--- src/rtl/vmem_responder.sv ---
// Responder side of the processor's virtual memory bus: decodes BASE_ADDR-relative
// word offsets into keyboard FIFO, tick timer, LEDs, score, sprite positions and an LFSR.
module vmem_responder #(
    parameter int          BASE_ADDR  = 5000,
    parameter int          FIFO_DEPTH = 8,
    parameter int          TICK_DIV   = 50000,
    parameter logic [31:0] LFSR_SEED  = 32'hACE12468
) (
    input  logic         system_clock,
    input  logic         reset,
    input  logic         wren_virtual,
    input  logic [16:0]  address_virtual,
    input  logic [31:0]  data_virtual,
    output logic [31:0]  q_virtual,
    input  logic         ps2_key_valid,
    input  logic [7:0]   ps2_key_data,
    output logic [9:0]   leds,
    output logic [15:0]  score,
    output logic [127:0] sprite_pos
);

    localparam int PTR_W = $clog2(FIFO_DEPTH);
    localparam int CNT_W = PTR_W + 1;
    localparam int PRE_W = (TICK_DIV > 1) ? $clog2(TICK_DIV) : 1;

    localparam logic [16:0]      BASE       = 17'(BASE_ADDR);
    localparam logic [CNT_W-1:0] FIFO_FULL  = CNT_W'(FIFO_DEPTH);
    localparam logic [PRE_W-1:0] PRE_RELOAD = PRE_W'(TICK_DIV - 1);
    localparam logic [31:0]      LFSR_TAPS  = 32'h8020_0003;

    localparam logic [16:0] OFF_KEY_STATUS = 17'd0;
    localparam logic [16:0] OFF_KEY_DATA   = 17'd1;
    localparam logic [16:0] OFF_TIMER      = 17'd2;
    localparam logic [16:0] OFF_LED        = 17'd3;
    localparam logic [16:0] OFF_SCORE      = 17'd4;
    localparam logic [16:0] OFF_RANDOM     = 17'd5;
    localparam logic [16:0] OFF_SPRITE0    = 17'd8;
    localparam logic [16:0] OFF_SPRITE3    = 17'd11;

    logic [16:0] offset;
    logic        in_range;
    logic        mapped;
    logic        sel_sprite;

    logic        prev_wren;
    logic [16:0] prev_addr;
    logic        wr_commit;

    logic [7:0]       fifo_mem [FIFO_DEPTH];
    logic [PTR_W-1:0] rd_ptr;
    logic [PTR_W-1:0] wr_ptr;
    logic [CNT_W-1:0] key_count;
    logic             overflow;
    logic             fifo_empty;
    logic             fifo_full;
    logic             do_pop;
    logic             do_push;
    logic             ovf_set;
    logic             ovf_clr;

    logic [31:0]      timer;
    logic [PRE_W-1:0] prescale;

    logic [31:0] lfsr;
    logic [31:0] lfsr_next;

    logic [9:0]  led_reg;
    logic [15:0] score_reg;
    logic [31:0] sprite_reg [4];

    // ---------------- address decode ----------------
    assign offset     = address_virtual - BASE;
    assign in_range   = (address_virtual >= BASE);
    assign sel_sprite = in_range && (offset >= OFF_SPRITE0) && (offset <= OFF_SPRITE3);
    assign mapped     = (in_range && (offset <= OFF_RANDOM)) || sel_sprite;

    // Edge-detect on (wren, address) so a store held over several cycles acts once.
    assign wr_commit = wren_virtual && (!prev_wren || (prev_addr != address_virtual)) && mapped;

    always_ff @(posedge system_clock) begin
        if (!reset) begin
            prev_wren <= 1'b0;
            prev_addr <= '0;
        end else begin
            prev_wren <= wren_virtual;
            prev_addr <= address_virtual;
        end
    end

    // ---------------- keyboard FIFO ----------------
    assign fifo_empty = (key_count == '0);
    assign fifo_full  = (key_count == FIFO_FULL);
    assign do_pop     = wr_commit && (offset == OFF_KEY_DATA) && !fifo_empty;
    assign do_push    = ps2_key_valid && (!fifo_full || do_pop);
    assign ovf_set    = ps2_key_valid && fifo_full && !do_pop;
    assign ovf_clr    = wr_commit && (offset == OFF_KEY_STATUS);

    always_ff @(posedge system_clock) begin
        if (do_push) begin
            fifo_mem[wr_ptr] <= ps2_key_data;
        end
    end

    // Pointers wrap naturally because FIFO_DEPTH is a power of two.
    always_ff @(posedge system_clock) begin
        if (!reset) begin
            rd_ptr    <= '0;
            wr_ptr    <= '0;
            key_count <= '0;
            overflow  <= 1'b0;
        end else begin
            if (do_push) begin
                wr_ptr <= wr_ptr + 1'b1;
            end
            if (do_pop) begin
                rd_ptr <= rd_ptr + 1'b1;
            end
            case ({do_push, do_pop})
                2'b10:   key_count <= key_count + 1'b1;
                2'b01:   key_count <= key_count - 1'b1;
                default: key_count <= key_count;
            endcase
            if (ovf_set) begin
                overflow <= 1'b1;
            end else if (ovf_clr) begin
                overflow <= 1'b0;
            end
        end
    end

    // ---------------- tick timer ----------------
    // Prescaler is a down-counter; terminal count 0 marks the end of a tick period.
    always_ff @(posedge system_clock) begin
        if (!reset) begin
            timer    <= '0;
            prescale <= PRE_RELOAD;
        end else if (wr_commit && (offset == OFF_TIMER)) begin
            timer    <= data_virtual;
            prescale <= PRE_RELOAD;
        end else if (prescale == '0) begin
            timer    <= timer + 32'd1;
            prescale <= PRE_RELOAD;
        end else begin
            prescale <= prescale - 1'b1;
        end
    end

    // ---------------- LFSR (Galois, x^32+x^22+x^2+x+1) ----------------
    assign lfsr_next = {1'b0, lfsr[31:1]} ^ (lfsr[0] ? LFSR_TAPS : 32'h0);

    always_ff @(posedge system_clock) begin
        if (!reset) begin
            lfsr <= LFSR_SEED;
        end else begin
            lfsr <= lfsr_next;
        end
    end

    // ---------------- output registers ----------------
    always_ff @(posedge system_clock) begin
        if (!reset) begin
            led_reg   <= '0;
            score_reg <= '0;
            for (int i = 0; i < 4; i++) begin
                sprite_reg[i] <= '0;
            end
        end else if (wr_commit) begin
            if (offset == OFF_LED) begin
                led_reg <= data_virtual[9:0];
            end
            if (offset == OFF_SCORE) begin
                score_reg <= data_virtual[15:0];
            end
            if (sel_sprite) begin
                sprite_reg[offset[1:0]] <= data_virtual;
            end
        end
    end

    assign leds  = led_reg;
    assign score = score_reg;

    always_comb begin
        sprite_pos = '0;
        for (int i = 0; i < 4; i++) begin
            sprite_pos[32*i +: 32] = sprite_reg[i];
        end
    end

    // ---------------- read mux ----------------
    always_comb begin
        q_virtual = '0;
        if (sel_sprite) begin
            q_virtual = sprite_reg[offset[1:0]];
        end else if (in_range) begin
            case (offset)
                OFF_KEY_STATUS: q_virtual = {26'b0, overflow, 4'(key_count), fifo_empty};
                OFF_KEY_DATA:   q_virtual = fifo_empty ? 32'h0 : {24'b0, fifo_mem[rd_ptr]};
                OFF_TIMER:      q_virtual = timer;
                OFF_LED:        q_virtual = {22'b0, led_reg};
                OFF_SCORE:      q_virtual = {16'b0, score_reg};
                OFF_RANDOM:     q_virtual = lfsr;
                default:        q_virtual = '0;
            endcase
        end
    end

endmodule

--- config.mk ---
export PLATFORM = asap7
export DESIGN_NAME = vmem_responder
export DESIGN_NICKNAME = d
export VERILOG_FILES = /design/src/rtl/vmem_responder.sv
export SDC_FILE = /design/constraint.sdc
export NUM_CORES = 1
export LEC_CHECK = 0
export ABC_AREA = 1
export ABC_CLOCK_PERIOD_IN_PS = 310
export BUFFER_PORTS_ARGS = -buffer_cell BUFx3_ASAP7_75t_R
export CAP_MARGIN = 15
export CORE_ASPECT_RATIO = 0.7
export CORE_MARGIN = 1
export CORE_UTILIZATION = 30
export CORNER = BC
export CTS_CLUSTER_SIZE = 8
export DETAILED_ROUTE_END_ITERATION = 7
export SLEW_MARGIN = 30
export SYNTH_ARGS = -nofsm -noshare
export SYNTH_HDL_FRONTEND = slang
export SYNTH_SLANG_ARGS = --single-unit
--- constraint.sdc ---
# times in ps, capacitances in fF
create_clock -name system_clock -period 310 [get_ports system_clock]
set_clock_uncertainty 15 [all_clocks]
set_input_delay 15.5 -clock system_clock [delete_from_list [all_inputs] [get_ports system_clock]]
set_output_delay 15.5 -clock system_clock [all_outputs]
set_load 1 [all_outputs]
==> impl_results.md <==
- Status: finished clean
- WHS Path Cells: 6
- Headroom to the max-slew limit: between 50 and 60%
- H-tree levels: 2
- Count of nets left with antenna violations after detail routing: 0
- Cell with the largest stage delay on the worst path: DFFHQNx1
- FFs w/ async S/R, synth: 0%
- Flop and latch count out of synthesis: 330
- Post-synth cell types: 38
- PwrDens: 13600 nW/um^2
- Worst path buffer plus inverter count: 2
- Area of all placed cells without fillers: between 300 and 400 um^2
- Flop pwr share: around two fifths
- WP data required: 280 ps
- Peak clock frequency supported by timing: roughly 3200 MHz
- Root buffer cell: BUFx8
- Layout Utilization: between 40 and 50%
- Final min period: 308 ps
- Data arrival, critical path: 278 ps
- DP Area: 281 um^2
- Diodes inserted: 0
- Post-synth top flop: DFFHQNx1
- Sequential area share after synthesis: 39.2%
- Count of mapped cells out of synthesis: roughly 1900
- Total power draw: between 0.004 and 0.005 W
- Final layout net count: roughly 2700
- Number of violations of the max-capacitance limit: 0
- Horizontal die dimension: 36.2 um
- Number of design-rule violations left by the first detailed-router iteration: ~440
- Average detailed-routed wire length per instance: roughly 2.8 um
- Core area: between 800 and 900 um^2
- Cell count of the worst reg-to-reg path: 16
- Worst setup slack for register-to-register paths: between 2 and 2.5 ps
- Growth of design area from synthesis to finish: 33.0%
- Setup repair after global routing missed its margin: true
- Io pins: roughly 250
- Clock share of power: 47.8%
- Wire length of the first global-routing pass: 11.1 mm
- CTS tree: built
- Switching Power: 0.00107 W
- Setup-failing EPs final: 0
- Type of element launching the critical path: flip-flop
- Terminating pin of the worst hold path: score[9]$_SDFFE_PN0P_
- YS warnings: 1
- Post-synthesis cell area: between 200 and 250 um^2
- Static Leakage: 231 nW
- Number of inserted filler cells in the final layout: ~3800
- Clock-pin slew on the worst setup and hold paths: 8 ps
- Endpoint kind of the worst setup timing path: output pin
- Setup WS post-layout: around 1.8 ps
- Average cell area after synthesis: roughly 0.13 um^2
- TritonCTS Buffers: 47
- Via count of the first global-routing pass: approximately 19000
- Most common cell in the netlist: DFFHQNx1
- Worst-margin pin slew: 150 ps
- Tcrit/Tclk final: between 90% and 100%
- Maximum resistive drop on vdd: 6.42 mV
- Worst-path fanout max: 25
- Fraction of final layout cells sized beyond drive strength 1: between 40% and 50%
- Largest net degree at the start of global routing: approximately 70
- Detail Placement HPWL: between 5 and 6 mm
- Max clock buf depth: 3
- Die boundary height: 25.9 um
- Number of flip-flops under the largest register name: around 130
- Portion of synthesized cell area occupied by the leading cell type: approximately 39%
- Via/cell ratio: between 7 and 8
- Clock latency of the later-clocked register in the worst-skew pair: 77 ps
- Count of vias placed by the detailed router: about 21000
- Total wire length after detailed routing: a little under 8 mm
- Final non-filler cell total: roughly 2800
- Internal power summed over all cells: roughly 0.0034 W
- Worst flop-to-flop path endpoint: key_count[3]$_SDFFE_PN0P_
- Count of final hold-check violations: 0
- Starting Density: a little under a third
- Grt total ovfl: 0
- Portion of total power attributed to combinational logic: between 10% and 20%
- Switching part of the total: 24.0%
- Most frequent cells after synthesis: DFFHQNx1 (330), INVx1 (308), NAND2x1 (199)
- Startpoint of the most critical hold path: data_virtual[9]
- Worst slack after detailed placement: -23.7 ps
- Placed Instances: 2418
- Min-Delay Path Class: input pin to flip-flop
- CP most frequent cell: OA21x2
- Total count of max-transition violations in the final report: 0
- Port-buffer cells: ~250
- Final weighted congestion of routability-driven global placement: ~0.60
- Net count after synthesis: 1976
- Launch point of the worst reg-to-reg path: prev_addr[6]$_SDFF_PN0_
- Worst setup path category: flip-flop to output pin
- Largest area contributor in the netlist: DFFHQNx1
- Die area: around 940 um^2
- Drt pass-1 iters: 4
- Number of design rule violations left after detail routing: 0
- Critical path cell sequence: BUFx6f, OA21x2, OA21x2, OA21x2, NOR2x1, AO32x1, OR3x1, BUFx3
- Ranking of synthesized cells by area: DFFHQNx1 (39%), NAND2x1 (7.1%), AO32x1 (6.1%)
- Critical path's top delay family: compound AO/OA/AOI/OAI gates
- Clock tree sinks: 330
- Total GRT Usage: under 10%
- Row count: a little under 90
- Max stage delay on crit path: roughly 43 ps
## worst reg2reg max path, stage by stage (launching register included)
cell	delay, ps
DFFHQNx1	36
XOR2x2	25
AND3x1	19
AND4x1	24
AOI21x1	13
NAND2x1	15
INVx2	9
OAI21x1	8
NOR2x1	14
FAx1	24
FAx1	27
INVx1	15
OAI21x1	10
NAND2x1	16
OAI21x1	9
NAND2x1	10
NOR2x1	10
## layout make-up
| type | count | area [um^2] | area share, % |
|---|---|---|---|
| timing repair buffer | 784 | 67.6 | 20.7 |
| clock buffer | 49 | 15.0 | 4.59 |
| sequential | 330 | 96.2 | 29.5 |
| clock inverter | 2 | 0.539 | 0.165 |
| inverter | 313 | 14.0 | 4.28 |
| tap | 221 | 6.44 | 1.97 |
| multi-input combinational | 1136 | 127 | 38.8 |
## layout by cell type, fill, tap and decap left out, types with 3 or more instances in the layout
cell,instances
NOR2x1,91
NOR3x2,3
NOR2x2,11
AO21x1,115
NAND2x1,177
OA211x2,29
BUFx6f,50
AND2x2,52
AO32x1,128
OAI21x1,46
INVx2,14
BUFx2,314
INVx1,297
XOR2x2,44
AO22x1,53
AOI21x1,88
BUFx4f,5
BUFx16f,44
OA21x2,57
AO221x1,32
XNOR2x2,3
NOR3x1,10
DFFHQNx1,330
BUFx12f,3
BUFx8,5
AND4x1,5
OR4x1,13
NAND2x2,31
OAI22x1,15
AND3x1,54
NAND3x2,3
NAND3x1,54
OR3x1,7
BUFx3,411
AOI211x1,3
## layer usage
metal  wire length, um  track usage, %  vias up
M7                   0               0        -
M6                   1               0        0
M5                 254            1.88        2
M4                1120            3.43      310
M3                3420            17.6     1685
M2                3030            24.0    11500
M1                   -               -     7845
## per-stage QoR
step                TNS, ps  hold WS [ps]
detailed placement    -1636          16.8
floorplan              -466          3.12
global route          -71.3          1.20
global placement       -961          16.9
finish                    0          3.49
CTS                  -0.676        0.0286
## power by group through the flow
stage / Sequential (W) / Clock, W / Combinational [W]
after global routing: 0.00180 / 0.00220 / 0.000547
after floorplan: 0.00183 / 0 / 0.000330
after global placement: 0.00183 / 0 / 0.000423
final: 0.00179 / 0.00213 / 0.000526
after detailed placement: 0.00183 / 0 / 0.000427
after CTS: 0.00180 / 0.00213 / 0.000513
## cell families (layout without fill, tap and decap cells)
family,count (synthesis),after routing,share of synthesized area [%]
compound gates,567,567,26.2
flops,330,330,39.2
xor+xnor,48,48,3.14
fa+ha+maj,2,2,0.166
simple gates,518,519,21.3
buf+inv,448,1148,10.0
## repair_timing
item                                    CTS  global route
endpoints found under the setup margin   47           170
pin swaps                                14            40
hold endpoints to repair                285             0
setup buffers                            13            34
resized for setup                        19            47
cloned                                    1             4
hold buffers                            317             0
## worst max path at each step
stage               slack, ps  cells after the start                        end
floorplan                 -27                     20  key_count[3]$_SDFFE_PN0P_
global placement          -21                     20  key_count[3]$_SDFFE_PN0P_
detailed placement        -24                     20  key_count[3]$_SDFFE_PN0P_
CTS                      -0.7                     16  key_count[3]$_SDFFE_PN0P_
global route               -9                      8               q_virtual[4]
finish                      2                      8               q_virtual[4]
No activity file was read; power rests on OpenSTA's default activity.
